[src/rtl/pc_seq_unit.sv]
// Next-PC generator owning the PC, trap entry/return (mepc), RUN/HANDLER/HALT
// state machine and a retired-instruction counter.
module pc_seq_unit #(
  parameter int              XLEN     = 32,
  parameter logic [XLEN-1:0] RESET_PC = 'h0,
  parameter logic [XLEN-1:0] TRAP_VEC = 'h100,
  parameter int              IALIGN   = 32,
  parameter int              CNT_W    = 32
) (
  input  logic             clk,
  input  logic             rst,
  input  logic             stall,
  input  logic [2:0]       npc_op,
  input  logic [XLEN-1:0]  imm,
  input  logic [XLEN-1:0]  aluout,
  output logic [XLEN-1:0]  pc,
  output logic [XLEN-1:0]  npc,
  output logic [XLEN-1:0]  mepc,
  output logic             misalign,
  output logic             in_handler,
  output logic             halted,
  output logic [CNT_W-1:0] retired
);

  localparam logic [2:0] NPC_PLUS4  = 3'b000;
  localparam logic [2:0] NPC_BRANCH = 3'b001;
  localparam logic [2:0] NPC_JUMP   = 3'b010;
  localparam logic [2:0] NPC_JALR   = 3'b100;
  localparam logic [2:0] NPC_TRAP   = 3'b110;
  localparam logic [2:0] NPC_MRET   = 3'b111;

  typedef enum logic [1:0] {
    RUN     = 2'd0,
    HANDLER = 2'd1,
    HALT    = 2'd2
  } state_t;

  state_t          state;
  state_t          state_n;
  logic [XLEN-1:0] target;
  logic [XLEN-1:0] mepc_n;
  logic            is_trap;
  logic            is_mret;
  logic            trap_req;
  logic            commit;

  always_comb begin
    target = pc + XLEN'(4);
    case (npc_op)
      NPC_BRANCH: target = pc + imm;
      NPC_JUMP:   target = pc + imm;
      NPC_JALR:   target = {aluout[XLEN-1:1], 1'b0};
      default:    target = pc + XLEN'(4);
    endcase
  end

  assign is_trap = (npc_op == NPC_TRAP);
  assign is_mret = (npc_op == NPC_MRET);

  // Alignment only applies to real fetch targets, not trap/return redirects.
  always_comb begin
    misalign = 1'b0;
    if (!is_trap && !is_mret) begin
      if (IALIGN == 32) misalign = |target[1:0];
      else              misalign = target[0];
    end
  end

  assign trap_req = is_trap | misalign | (is_mret & (state == RUN));

  always_comb begin
    state_n = state;
    npc     = target;
    mepc_n  = mepc;
    commit  = 1'b0;
    unique case (state)
      RUN: begin
        if (trap_req) begin
          npc     = TRAP_VEC;
          mepc_n  = pc;
          state_n = HANDLER;
        end else begin
          commit = 1'b1;
        end
      end
      HANDLER: begin
        if (trap_req) begin
          npc     = pc;
          state_n = HALT;
        end else if (is_mret) begin
          npc     = mepc;
          state_n = RUN;
          commit  = 1'b1;
        end else begin
          commit = 1'b1;
        end
      end
      default: begin
        npc     = pc;
        state_n = HALT;
      end
    endcase
  end

  always_ff @(posedge clk) begin
    if (rst) begin
      state <= RUN;
    end else if (!stall) begin
      state <= state_n;
    end
  end

  always_ff @(posedge clk) begin
    if (rst) begin
      pc      <= RESET_PC;
      mepc    <= '0;
      retired <= '0;
    end else if (!stall) begin
      pc   <= npc;
      mepc <= mepc_n;
      if (commit) retired <= retired + CNT_W'(1);
    end
  end

  assign in_handler = (state == HANDLER);
  assign halted     = (state == HALT);

endmodule

[config.mk]
export PLATFORM = ihp-sg13g2
export DESIGN_NAME = pc_seq_unit
export DESIGN_NICKNAME = d
export VERILOG_FILES = /design/src/rtl/pc_seq_unit.sv
export SDC_FILE = /design/constraint.sdc
export NUM_CORES = 1
export LEC_CHECK = 0
export ABC_AREA = 1
export BUFFER_PORTS_ARGS = -buffer_cell sg13g2_buf_2
export CAP_MARGIN = 20
export CORE_UTILIZATION = 45
export DETAILED_ROUTE_END_ITERATION = 7
export PLACE_DENSITY = 0.68
export RECOVER_POWER = 100
export SLEW_MARGIN = 10
export SYNTH_ARGS = -nofsm -noshare
export SYNTH_HDL_FRONTEND = slang
export SYNTH_SLANG_ARGS = --single-unit
[constraint.sdc]
create_clock -name clk -period 4.7 [get_ports clk]
set_clock_uncertainty 0.05 [all_clocks]
set_input_delay 0.47 -clock clk [delete_from_list [all_inputs] [get_ports clk]]
set_output_delay 0.47 -clock clk [all_outputs]
set_load 0.05 [all_outputs]
Word-level counts from Yosys, hierarchy flattened --
Cells that the tools add are included.
Storage, ports and cells: register bits after elaboration 98, output and inout port bits 131, word-level logic and storage cells 42
Operators by class: add/subtract/negate cells 3, equal/unequal tests 9, multiplexer cells 12, bitwise operators 4, reduce and logical (&&, ||, !) cells 10
Operator list (count):
- one-hot mux 32 bit (2 select lines) | 2
- 2-to-1 mux 32 bit | 3
- adder 32 x 1 -> 32 bit, second input constant | 1
- adder 32 x 3 -> 32 bit, second input constant | 1
- adder 32 bit | 1
- == test 3 bit, second input constant | 3
- 2-to-1 mux 2 bit | 3
- AND reduction 3 bit | 2
- OR reduction 2 bit | 3
- one-hot mux 2 bit (2 select lines) | 1
- == test 3 x 1 -> 1 bit, second input constant | 1
- == test 3 x 2 -> 1 bit, second input constant | 1
- 2-to-1 mux 1 bit | 3
- != test 3 x 1 -> 1 bit, second input constant | 1
- == test 2 x 1 -> 1 bit, second input constant | 1
- == test 2 bit, second input constant | 1
- zero test 1 bit | 2
- zero test 2 bit | 1
- != test 2 bit, second input constant | 1
- bitwise OR 1 bit | 2
- AND reduction 2 bit | 1
- bitwise AND 1 bit | 1
- logical AND 1 bit | 1
- NOT 1 bit | 1

Logic depth before layout (Yosys ltp) --
Gate-level depths: netlist of the first run.
depth after elaboration 10, depth in mapped cells 57, gate-level depth less buffers 56

Worst setup path after synthesis of the first run --
OpenSTA, ideal clock, no wires.
path type register -> output, start reg pc[4], end out npc[29], arrival 3.589 ns, slack 0.591 ns, cell stages (with the launch flop) 47, buffers on the path 1, path through dfrbpq_1 buf_4 inv_1 nor3_1 nand2_2 nor3_2 inv_2 nor2_2 inv_2 nor2_2 inv_2 nor3_1 nand2_2 nor2_1 inv_2 nor2_2 inv_2 nor2_2 [11 not listed] nor2_2 inv_1 nor2_2 inv_1 nor2_2 inv_2 nor2_2 inv_2 nor2_2 inv_2 nor3_1 inv_2 a22oi_1 o21ai_1 o21ai_1 o21ai_1 nand2_1 nand3_1
Between the ends: word-level cells in the longest chain between the ends 5
Ends and longest elaborated chain:
- from (decl) | line 16 | output logic [XLEN-1:0] pc,
- from (signal assigned) | line 119 | pc <= npc;
- adder 32 x 3 -> 32 bit / adder 32 bit (equally long branches) | line 53, 50, 51
- one-hot mux 32 bit (2 select lines) (*) | line 49 | case (npc_op)
- 2-to-1 mux 32 bit | line 90 | end else if (is_mret) begin
- 2-to-1 mux 32 bit | line 87 | if (trap_req) begin
- one-hot mux 32 bit (2 select lines) (*) | line 76 | unique case (state)
- to (decl) | line 17 | output logic [XLEN-1:0] npc,
Mark *: on every way between the ends. The rest lies on a longest branch, timed or not.

Final worst setup path of the first run --
start reg pc[1], end out npc[6]
Between the ends: word-level cells in the longest chain between the ends 8
Ends and longest elaborated chain:
- adder 32 x 3 -> 32 bit / adder 32 bit (equally long branches) | line 53, 50, 51
- one-hot mux 32 bit (2 select lines) (*) | line 49
- OR reduction 2 bit | line 64 | if (IALIGN == 32) misalign = |target[1:0];
- 2-to-1 mux 1 bit | line 63 | if (!is_trap && !is_mret) begin
- bitwise OR 1 bit (2 in series) | line 69 | assign trap_req = is_trap | misalign | (is_mret & (state == RUN));
- 2-to-1 mux 32 bit (on tied branches) | line 87, 78
- one-hot mux 32 bit (2 select lines) (*) | line 76
Marks and branches as above.

==> out/summary.txt, run 1 <==
run status -> complete, but fails checks
failing checks -> max-fanout violations
flops & latches, synth -> 98
Antenna diodes -> 0
FF-to-FF Start -> pc[1]
CTS root buf -> buf_8
setup violators final -> 0
vias in the first global route -> 8,310
Slew Limit Headroom -> 89.52%
CTS Sinks -> 98
num tapcells -> 0
die span in x -> 211.3 microns
worst reg2reg path depth -> 55
Syn-to-layout area delta -> 26.11%
Die ar. -> 44,660 sq um
ys flop type -> dfrbpq_1
Fmax -> 221.5 MHz
first-pass iteration count of the detailed router -> 4
pins over their fanout limit -> 1
worst-path maximum fanout -> 6
cell mode on critical path -> buf_1
Critical Path Start Type -> register
CP endpoint -> npc[6]
Routed Antenna Nets -> 0
initial core utilization -> 45.80%
total vias in the final route -> 8,734
Die H -> 211.3 microns
Worst EP arrival -> 4000 ps
Crit-path slowest cell -> dfrbpq_2
Layout Cells excl Fill -> 1,620
DP Area -> 16,440 sq um
post-synthesis sequential area ratio -> 34.32%
syn_area_per_cell -> 11.46 sq um
Critical Path Source -> pc[1]
unique cell type count in the Yosys netlist -> 29
most common library cells after synthesis -> nand2_1, o21ai_1, inv_1, nor2_1
initial antenna violation count -> 0
Pwr per Cell Area -> 150.2 nW/um^2
Max Buffers Root-to-Sink -> 2
flop-to-flop setup slack -> 620 ps
I/O Buffers -> 199
Slew Limit Fails -> 0
Worst setup EP type -> primary output
top cell type's share of synthesized area -> 34.32%
most frequent cell after synthesis -> nand2_1
Slew @ Worst Pin -> 262.7 ps
critical path depth -> 46
Synth area leaders -> dfrbpq_1, nand2_1, o21ai_1, nor2_1, a21oi_1
Worst VDD drop -> 2868 uV
Post-Route Utilization -> 57.76%
total CTS buffers -> 17
WP buf/inv -> 33
Synth area leader -> dfrbpq_1
Worst-path clk slew -> 30 ps
htree depth -> 4
Hold Vio Cnt, Final -> 0
Crit Path Class -> reg -> out
Critical R2R Capture -> retired[31]
ratio of cells with drive above 1 in the final layout -> 13.77%
DRT iter0 DRCs -> 461
Skew-Pair Late Insertion Delay -> 300 ps
GRT Total Usage -> 10.31%
final WL -> 36.21 mm
Via density -> 5.391
Hold Path Class -> reg -> reg
post-synthesis cell area -> 13,990 sq um
Overflow after GRT -> 0
GPL Wtd Cong -> 0.5270
num rows -> 46
routed len/inst -> 22.35 microns
Std-Cell Core Area -> 30,550 sq um
Final min period -> 4515 ps
Max Cap Viol -> 0
Boundary Pins -> 201
unrepaired setup endpoints after global routing -> yes
hold_buf cts -> 0
fin crit share -> 96.07%
pin count of the biggest net entering global routing -> 17
fin nets -> 1,678
Cells after DPL -> 1,527
fin area -> 17,640 sq um
Req. time, crit path -> 4180 ps
first-pass GRT wire length -> 53.70 mm
delay-heaviest family, CP -> buffers and inverters
HPWL after DPL -> 29.09 mm
Synth Instances -> 1,221
CTS tree -> done
YS warnings -> 1
max incr delay on CP -> 210 ps
DRC viols -> 0
Static Leakage -> 872.3 nW
## worst register-to-register path: cells and delay by family (launching register included)
kind	cells	stage delay (ps)
compound gates	2	140
buf+inv	16	740
simple gates	36	2680
flops	1	210
xor+xnor	1	120
## report_power, final
group	internal, mW	switching (mW)
combinational	0.177	0.450
sequential	1.20	0.0322
clock	0.519	0.274
## final cells by class
cell class                      instances  area, sq um
Clock buffer                           17        749.3
Clock inverter                         14        76.20
Fill cell                            1868        12900
Inverter                              176         1045
Multi-Input combinational cell        879         7566
Sequential cell                        98         4810
Tie cell                               98        711.2
Timing Repair Buffer                  338         2685
## registers in the layout, summed over array words and instances (netlist names)
name,flops
mepc,32
pc,32
state,2
retired,32
## through the flow
| step | hold WS, ps | setup TNS, ps | setup WS (ps) | power, mW |
|---|---|---|---|---|
| 6_report | 249.8 | 0 | 184.9 | 2.650 |
| 5_1_grt | 259.8 | -130.3 | -73.38 | 2.763 |
| 4_1_cts | 247.9 | 0 | 77.40 | 2.653 |
| 3_5_place_dp | 238.7 | 0 | 254.9 | 1.853 |
| 3_3_place_gp | 231.6 | 0 | 393.6 | 1.846 |
| 2_1_floorplan | 263.0 | 0 | 590.8 | 1.670 |
## worst min path at each step
| stage | start | endpoint | depth (start not counted) |
|---|---|---|---|
| 2_1_floorplan | state[0] | state[1] | 2 |
| 3_3_place_gp | retired[31] | retired[31] | 1 |
| 3_5_place_dp | retired[31] | retired[31] | 1 |
| 4_1_cts | retired[31] | retired[31] | 1 |
| 5_1_grt | retired[31] | retired[31] | 1 |
| 6_report | retired[31] | retired[31] | 1 |
## kinds of logic after synthesis
logic type / Yosys count / synth area share (%)
and+or+nand+nor: 585 / 33.85
AOI/OAI and AO/OA: 285 / 18.97
buffers and inverters: 243 / 11.88
DFF: 98 / 34.32
xor gates and xnor gates: 9 / 0.9338
other: 1 / 0.05188
## per-layer routing
layer	global-route usage [%]	wire length [microns]	vias up
Metal1	-	-	4661
Metal2	24.46	18070	3829
Metal3	17.43	16610	242
Metal4	0.02973	1525	2
Metal5	0	2	-
## cells in the final DEF (no fill, tap or decap), drive strengths merged
master,n
a21oi,98
a221oi,1
a22oi,35
and2,1
buf,355
dfrbpq,98
inv,190
nand2,293
nand2b,35
nand3,63
nand3b,4
nor2,140
nor2b,11
nor3,37
nor4,1
o21ai,151
tiehi,98
xnor2,6
xor2,3
## timing repair
item	4_1_cts	5_1_grt
setup buffers	0	62
setup endpoints to repair	1	6
gates cloned	0	0
pin swaps	0	6
resized for setup	1	21
Power figures use the tool's default switching activity.
==> inputs of run 2 (changes only) <==
--- a/config.mk
+++ b/config.mk
@@ -10,7 +10,7 @@
 export CAP_MARGIN = 20
 export CORE_UTILIZATION = 45
 export DETAILED_ROUTE_END_ITERATION = 7
-export PLACE_DENSITY = 0.68
+export PLACE_DENSITY = 0.71
 export RECOVER_POWER = 100
 export SLEW_MARGIN = 10
 export SYNTH_ARGS = -nofsm -noshare
==> constraint.sdc (replaced) <==
create_clock -name clk -period 3.8 [get_ports clk]
set_clock_uncertainty 0.05 [all_clocks]
set_input_delay 0.38 -clock clk [delete_from_list [all_inputs] [get_ports clk]]
set_output_delay 0.38 -clock clk [all_outputs]
set_load 0.05 [all_outputs]
==> run 2 against run 1 <==
Against the previous run: the run ends with max-fanout violations, negative setup slack unresolved; cell count increased by 8.0%; critical path depth increased by 3; first-iteration DRC count increased by 26%; setup slack got worse by 510 ps; flip-flop and latch count unchanged; core utilization increased by 4.0 points; via count increased by 7.5%; die area unchanged; global-route usage increased by 0.69 points; final area increased by 6.9%; clock power increased by 25%; sequential power increased by 24%.
==> out/summary.txt, run 2 (same netlist as run 1, synthesis figures left out) <==
run status -> complete, but fails checks
failing checks -> max-fanout violations, negative setup slack
fin crit share -> 108.5%
Worst EP arrival -> 3690 ps (-310 ps)
Req. time, crit path -> 3370 ps (-810 ps)
switching portion of total power -> 28.85% (+0.32 points)
first-pass iteration count of the detailed router -> 4 (unchanged)
total vias in the final route -> 9,391 (+7.5%)
GPL Wtd Cong -> 0.5414 (+2.7%)
worst-path maximum fanout -> 3 (-3)
Worst VDD drop -> 9626 uV (+240%)
delay-heaviest family, CP -> simple AND/OR/NAND/NOR gates
hold_buf cts -> 0 (unchanged)
pins over their fanout limit -> 1 (unchanged)
routed len/inst -> 22.17 microns (-0.82%)
Worst-path clk slew -> 30 ps (about the same)
num tapcells -> 0 (unchanged)
Antenna diodes -> 0 (unchanged)
DP Area -> 17,050 sq um (+3.7%)
Die ar. -> 44,660 sq um (unchanged)
CTS tree -> done
Slew Limit Headroom -> 85.27% (-4.3 points)
I/O Buffers -> 199 (unchanged)
DRT iter0 DRCs -> 583 (+26%)
Cells after DPL -> 1,608 (+5.3%)
Post-Route Utilization -> 61.73% (+4.0 points)
Boundary Pins -> 201 (unchanged)
Skew-Pair Late Insertion Delay -> 300 ps (about the same)
initial antenna violation count -> 0 (unchanged)
Hold EP -> retired[31]
Slew Limit Fails -> 0 (unchanged)
ratio of cells with drive above 1 in the final layout -> 15.43% (+1.7 points)
Layout fillers -> 1,786 (-4.4%)
die span in x -> 211.3 microns (unchanged)
Syn-to-layout area delta -> 34.78%
vias in the first global route -> 8,779 (+5.6%)
commonest non-fill, non-tap cell in the layout -> buf_1
sequential power share -> 45.4% (-1.0 points)
Slew @ Worst Pin -> 369.4 ps (+106.7 ps)
Hold Slack -> 231.8 ps (-17.93 ps)
CTS root buf -> buf_8
Max Buffers Root-to-Sink -> 2 (unchanged)
Critical Path Start Type -> register
Routed Metal4 length -> 2.888 mm (+89%)
num rows -> 46 (unchanged)
max incr delay on CP -> 200 ps (about the same)
Max Cap Viol -> 0 (unchanged)
Routed Antenna Nets -> 0 (unchanged)
Critical R2R Capture -> retired[13]
Die H -> 211.3 microns (unchanged)
setup tns final -> -1846 ps (-1846 ps)
FF-to-FF Start -> pc[1]
Static Leakage -> 817.8 nW (-6.2%)
commonest cells after routing, fill and taps aside -> buf_1, nand2_1, inv_1, o21ai_1, nor2_1
Pwr per Cell Area -> 177.2 nW/um^2 (+18%)
pin count of the biggest net entering global routing -> 17 (unchanged)
biggest regs -> mepc: 32 flops, pc: 32 flops, retired: 32 flops
Hold Startpoint -> retired[31]
Final min period -> 4122 ps
DRC viols -> 0 (unchanged)
fin area -> 18,860 sq um (+6.9%)
total CTS buffers -> 17 (unchanged)
CTS Sinks -> 98 (unchanged)
Int Pwr -> 2.377 mW (+26%)
unrepaired setup endpoints after global routing -> yes
Crit-path slowest cell -> dfrbpq_2
Switching Power -> 0.9639 mW (+28%)
final setup margin -> -321.6 ps (-506.5 ps)
worst reg2reg path depth -> 55 (unchanged)
WHS Path Cells -> 1 (unchanged)
Hold Path Class -> reg -> reg
flop-to-flop setup slack -> -200 ps (-820 ps)
Crit Path Class -> reg -> out
Layout Cells excl Fill -> 1,750 (+8.0%)
Clock power frac -> 29.6% (-0.3 points)
GRT Total Usage -> 11.00% (+0.69 points)
setup violators final -> 9 (+9)
Fmax -> 242.6 MHz
Place WS -> -168.1 ps (-422.9 ps)
HPWL after DPL -> 29.93 mm (+2.9%)
first-pass GRT wire length -> 57.17 mm (+6.5%)
fin nets -> 1,808 (+7.7%)
htree depth -> 4 (unchanged)
Via density -> 5.366 (-0.47%)
Overflow after GRT -> 0 (unchanged)
Worst setup EP type -> primary output
final WL -> 38.79 mm (+7.1%)
total power -> 3.341 mW (+26%)
WL Metal2 -> 18.97 mm (+5.0%)
Metal3 Wirelength -> 16.93 mm (+2.0%)
Std-Cell Core Area -> 30,550 sq um (unchanged)
WP buf/inv -> 19 (-42%)
Logic pwr share -> 25.0% (+1.3 points)
Critical Path Source -> pc[3]
initial core utilization -> 45.80% (unchanged)
Hold Vio Cnt, Final -> 0 (unchanged)
run 2: changes by cell type in the layout (fill, tap and decap cells not counted), moves of 2 or more:
cell | previous run | this run
nand2b_1 | 34 | 32
buf_8 | 2 | 9
nand2_2 | 27 | 50
nand2b_2 | 1 | 3
nand2_1 | 266 | 243
buf_4 | 4 | 6
nor2_2 | 15 | 21
inv_2 | 27 | 31
buf_1 | 230 | 352
nor2_1 | 125 | 119
inv_1 | 156 | 151
run 2: area by class of cell:
cell class,instances,area (sq um),area share (%)
multi-input combinational,879,7695,40.81
sequential,98,4812,25.52
clock inverter,14,76.20,0.4041
tie,98,711.2,3.772
inverter,176,1058,5.610
clock buffer,17,749.3,3.974
timing repair buffer,468,3756,19.92
run 2: power groups by stage:
stage                     combinational (mW)  sequential (mW)  clock [mW]
after floorplan                        0.444             1.62           0
after global placement                 0.782             1.53           0
after detailed placement               0.791             1.53           0
after CTS                              0.810             1.51        1.01
after global routing                   0.914             1.52        1.05
final                                  0.836             1.52       0.990
run 2: worst reg2reg max path, delay by kind of cell (launching register included):
kind / cells / stage delay (ps)
buf+inv: 34 / 2100
flops: 1 / 200
xor+xnor: 1 / 110
simple gates: 20 / 1420
run 2: worst max path at each step:
stage | to | slack, ps | depth (start not counted)
finish | npc[31] | -320 | 49
global route | npc[30] | -760 | 39
CTS | npc[31] | -210 | 48
detailed placement | npc[31] | -170 | 42
global placement | npc[31] | -70 | 42
floorplan | retired[31] | -20 | 57
run 2: per-layer routing:
layer	vias to the layer above	GRT usage (%)	share of wire, %
Metal1	4922	-	-
Metal2	4086	26.63	49
Metal3	381	17.41	44
Metal4	2	1.050	7.4
Metal5	-	0	0.0026
run 2: what timing repair did:
item | CTS | global route
pin swaps | 3 | 28
gates resized for setup | 23 | 61
cloned | 0 | 0
endpoints found under the setup margin | 8 | 24
setup buffers | 51 | 72
==> inputs of run 3 (changes only) <==
--- a/config.mk
+++ b/config.mk
@@ -8,9 +8,9 @@
 export ABC_AREA = 1
 export BUFFER_PORTS_ARGS = -buffer_cell sg13g2_buf_2
 export CAP_MARGIN = 20
-export CORE_UTILIZATION = 45
+export CORE_UTILIZATION = 51
 export DETAILED_ROUTE_END_ITERATION = 7
-export PLACE_DENSITY = 0.71
+export PLACE_DENSITY = 0.79
 export RECOVER_POWER = 100
 export SLEW_MARGIN = 10
 export SYNTH_ARGS = -nofsm -noshare
==> run 3 against run 2 <==
Against the previous run: cell count rose by 17%; register-to-register slack worse by 580 ps; hold slack got worse by 7.6 ps; core utilization is 18 points higher; final area up 14%; non-clock buffer count grew 289; total power rose by 7.2%; maximum frequency is 18% lower; critical path depth fell by 3; highest routed layer unchanged; the flow still finishes with violations (max-fanout violations, negative setup slack); flip-flop and latch count did not move.
==> out/summary.txt, run 3 (same netlist as run 1, synthesis figures left out) <==
Boundary Pins -> 201 (unchanged)
Crit-path slowest cell -> o21ai_1
Routed Antenna Nets -> 0 (unchanged)
num rows -> 43 (-6.5%)
Static Leakage -> 500.8 nW (-39%)
die span in x -> 200.6 microns (-5.1%)
CTS root buf -> buf_8
CTS tree -> done
Slew Limit Fails -> 0 (unchanged)
initial antenna violation count -> 0 (unchanged)
Req. time, crit path -> 3370 ps (about the same)
Worst setup EP type -> primary output
max incr delay on CP -> 230 ps (+30 ps)
first-pass GRT wire length -> 73.15 mm (+28%)
Place WS -> -216.7 ps (-48.63 ps)
WHS Path Cells -> 2 (+1)
DRT iter0 DRCs -> 1,668 (+190%)
first-pass iteration count of the detailed router -> 6 (+2)
Worst VDD drop -> 4916 uV (-49%)
fin crit share -> 132.2% (+24 points)
GPL Wtd Cong -> 0.5372 (-0.78%)
Die ar. -> 40,250 sq um (-9.9%)
run status -> complete, but fails checks
Pwr per Cell Area -> 166.9 nW/um^2 (-5.8%)
Max Buffers Root-to-Sink -> 2 (unchanged)
pin count of the biggest net entering global routing -> 17 (unchanged)
hold_buf cts -> 0 (unchanged)
total CTS buffers -> 17 (unchanged)
Final min period -> 5023 ps (+901.7 ps)
vias in the first global route -> 10,770 (+23%)
Worst EP arrival -> 4590 ps (+900 ps)
commonest non-fill, non-tap cell in the layout -> buf_1
DRC viols -> 0 (unchanged)
Die H -> 200.6 microns (-5.1%)
Max Cap Viol -> 0 (unchanged)
Overflow after GRT -> 0 (unchanged)
CTS Sinks -> 98 (unchanged)
Layout fillers -> 1,157 (-35%)
total vias in the final route -> 12,390 (+32%)
GRT Total Usage -> 15.89% (+4.9 points)
Syn-to-layout area delta -> 53.30%
total power -> 3.581 mW (+7.2%)
I/O Buffers -> 199 (unchanged)
Slew @ Worst Pin -> 297.2 ps (-72.14 ps)
num tapcells -> 0 (unchanged)
initial core utilization -> 52.13% (+6.3 points)
biggest regs -> mepc: 32 flops, pc: 32 flops, retired: 32 flops
Via density -> 6.077 (+13%)
Worst-path clk slew -> 30 ps (about the same)
Slew Limit Headroom -> 88.15% (+2.9 points)
Crit Path Class -> reg -> out
routed len/inst -> 26.83 microns (+21%)
final setup margin -> -1223 ps (-901.7 ps)
ratio of cells with drive above 1 in the final layout -> 17.61% (+2.2 points)
setup violators final -> 35 (+26)
pins over their fanout limit -> 1 (unchanged)
Fmax -> 199.1 MHz (-18%)
cell mode on critical path -> buf_1
Skew-Pair Late Insertion Delay -> 310 ps (about the same)
fin nets -> 2,097 (+16%)
worst-path maximum fanout -> 2 (-1)
Std-Cell Core Area -> 26,840 sq um (-12%)
Critical Path Start Type -> register
commonest cells after routing, fill and taps aside -> buf_1, nand2_1, o21ai_1, buf_2, inv_1
htree depth -> 4 (unchanged)
failing checks -> max-fanout violations, negative setup slack
unrepaired setup endpoints after global routing -> yes
Antenna diodes -> 0 (unchanged)
worst reg2reg path depth -> 48 (-13%)
Hold Path Class -> in -> reg
Hold Vio Cnt, Final -> 0 (unchanged)
final WL -> 54.70 mm (+41%)
HPWL after DPL -> 29.32 mm (-2.0%)
==> run 3: final cells by class <==
| cell class | instances | area (sq um) | area share (%) |
|---|---|---|---|
| repair buffers | 757 | 6274 | 29.25 |
| tie cells | 98 | 711.2 | 3.316 |
| multi-input cells | 879 | 7769 | 36.22 |
| inverters | 176 | 1056 | 4.923 |
| clock inverters | 14 | 76.20 | 0.3553 |
| clock buffers | 17 | 749.3 | 3.494 |
| flip-flops and latches | 98 | 4812 | 22.43 |
==> run 3: path summary, 6_finish.rpt <==
check                                 start     endpoint  slack, ps
worst max-delay path                  pc[3]       npc[9]      -1220
worst min-delay path                    rst     state[1]        220
worst max register to register        pc[3]        pc[9]       -780
worst min register to register  retired[31]  retired[31]        240
==> run 3: where the power goes <==
part	total (mW)	internal, mW	switching, mW
combinational	1.07	0.363	0.704
sequential	1.52	1.48	0.0380
clock	0.995	0.642	0.353
==> run 3: critical path: cells and delay by family (launching register included) <==
kind                   cells  cell delay, ps
and+or+nand+nor            8             700
DFF                        1             200
buffers and inverters     34            2710
AOI/OAI and AO/OA          4             660
==> run 3: routing by layer <==
metal	routed length (microns)	vias to the layer above	track usage, %
Metal1	-	5508	-
Metal2	22470	5375	38.80
Metal3	19990	1323	21.53
Metal4	11440	186	5.724
Metal5	799	-	0.01767
==> run 3: what timing repair did <==
item	CTS	global route
gates resized for setup	55	112
setup buffers	355	193
setup endpoints to repair	8	48
pin swaps	18	56
==> run 3: stage by stage <==
| stage | util (%) | instances | cell area (sq um) | setup TNS (ps) | hold WS, ps |
|---|---|---|---|---|---|
| after floorplan | - | 1318 | 14720 | -21.53 | 263.0 |
| after global placement | 63.56 | 1609 | 17060 | -154.5 | 223.8 |
| after detailed placement | 63.56 | 1609 | 17060 | -943.8 | 232.6 |
| after CTS | 77.32 | 1995 | 20750 | -1767 | 188.3 |
| after global routing | 79.91 | 2039 | 21450 | -20450 | 213.1 |
| final | 79.91 | 2039 | 21450 | -14160 | 224.2 |
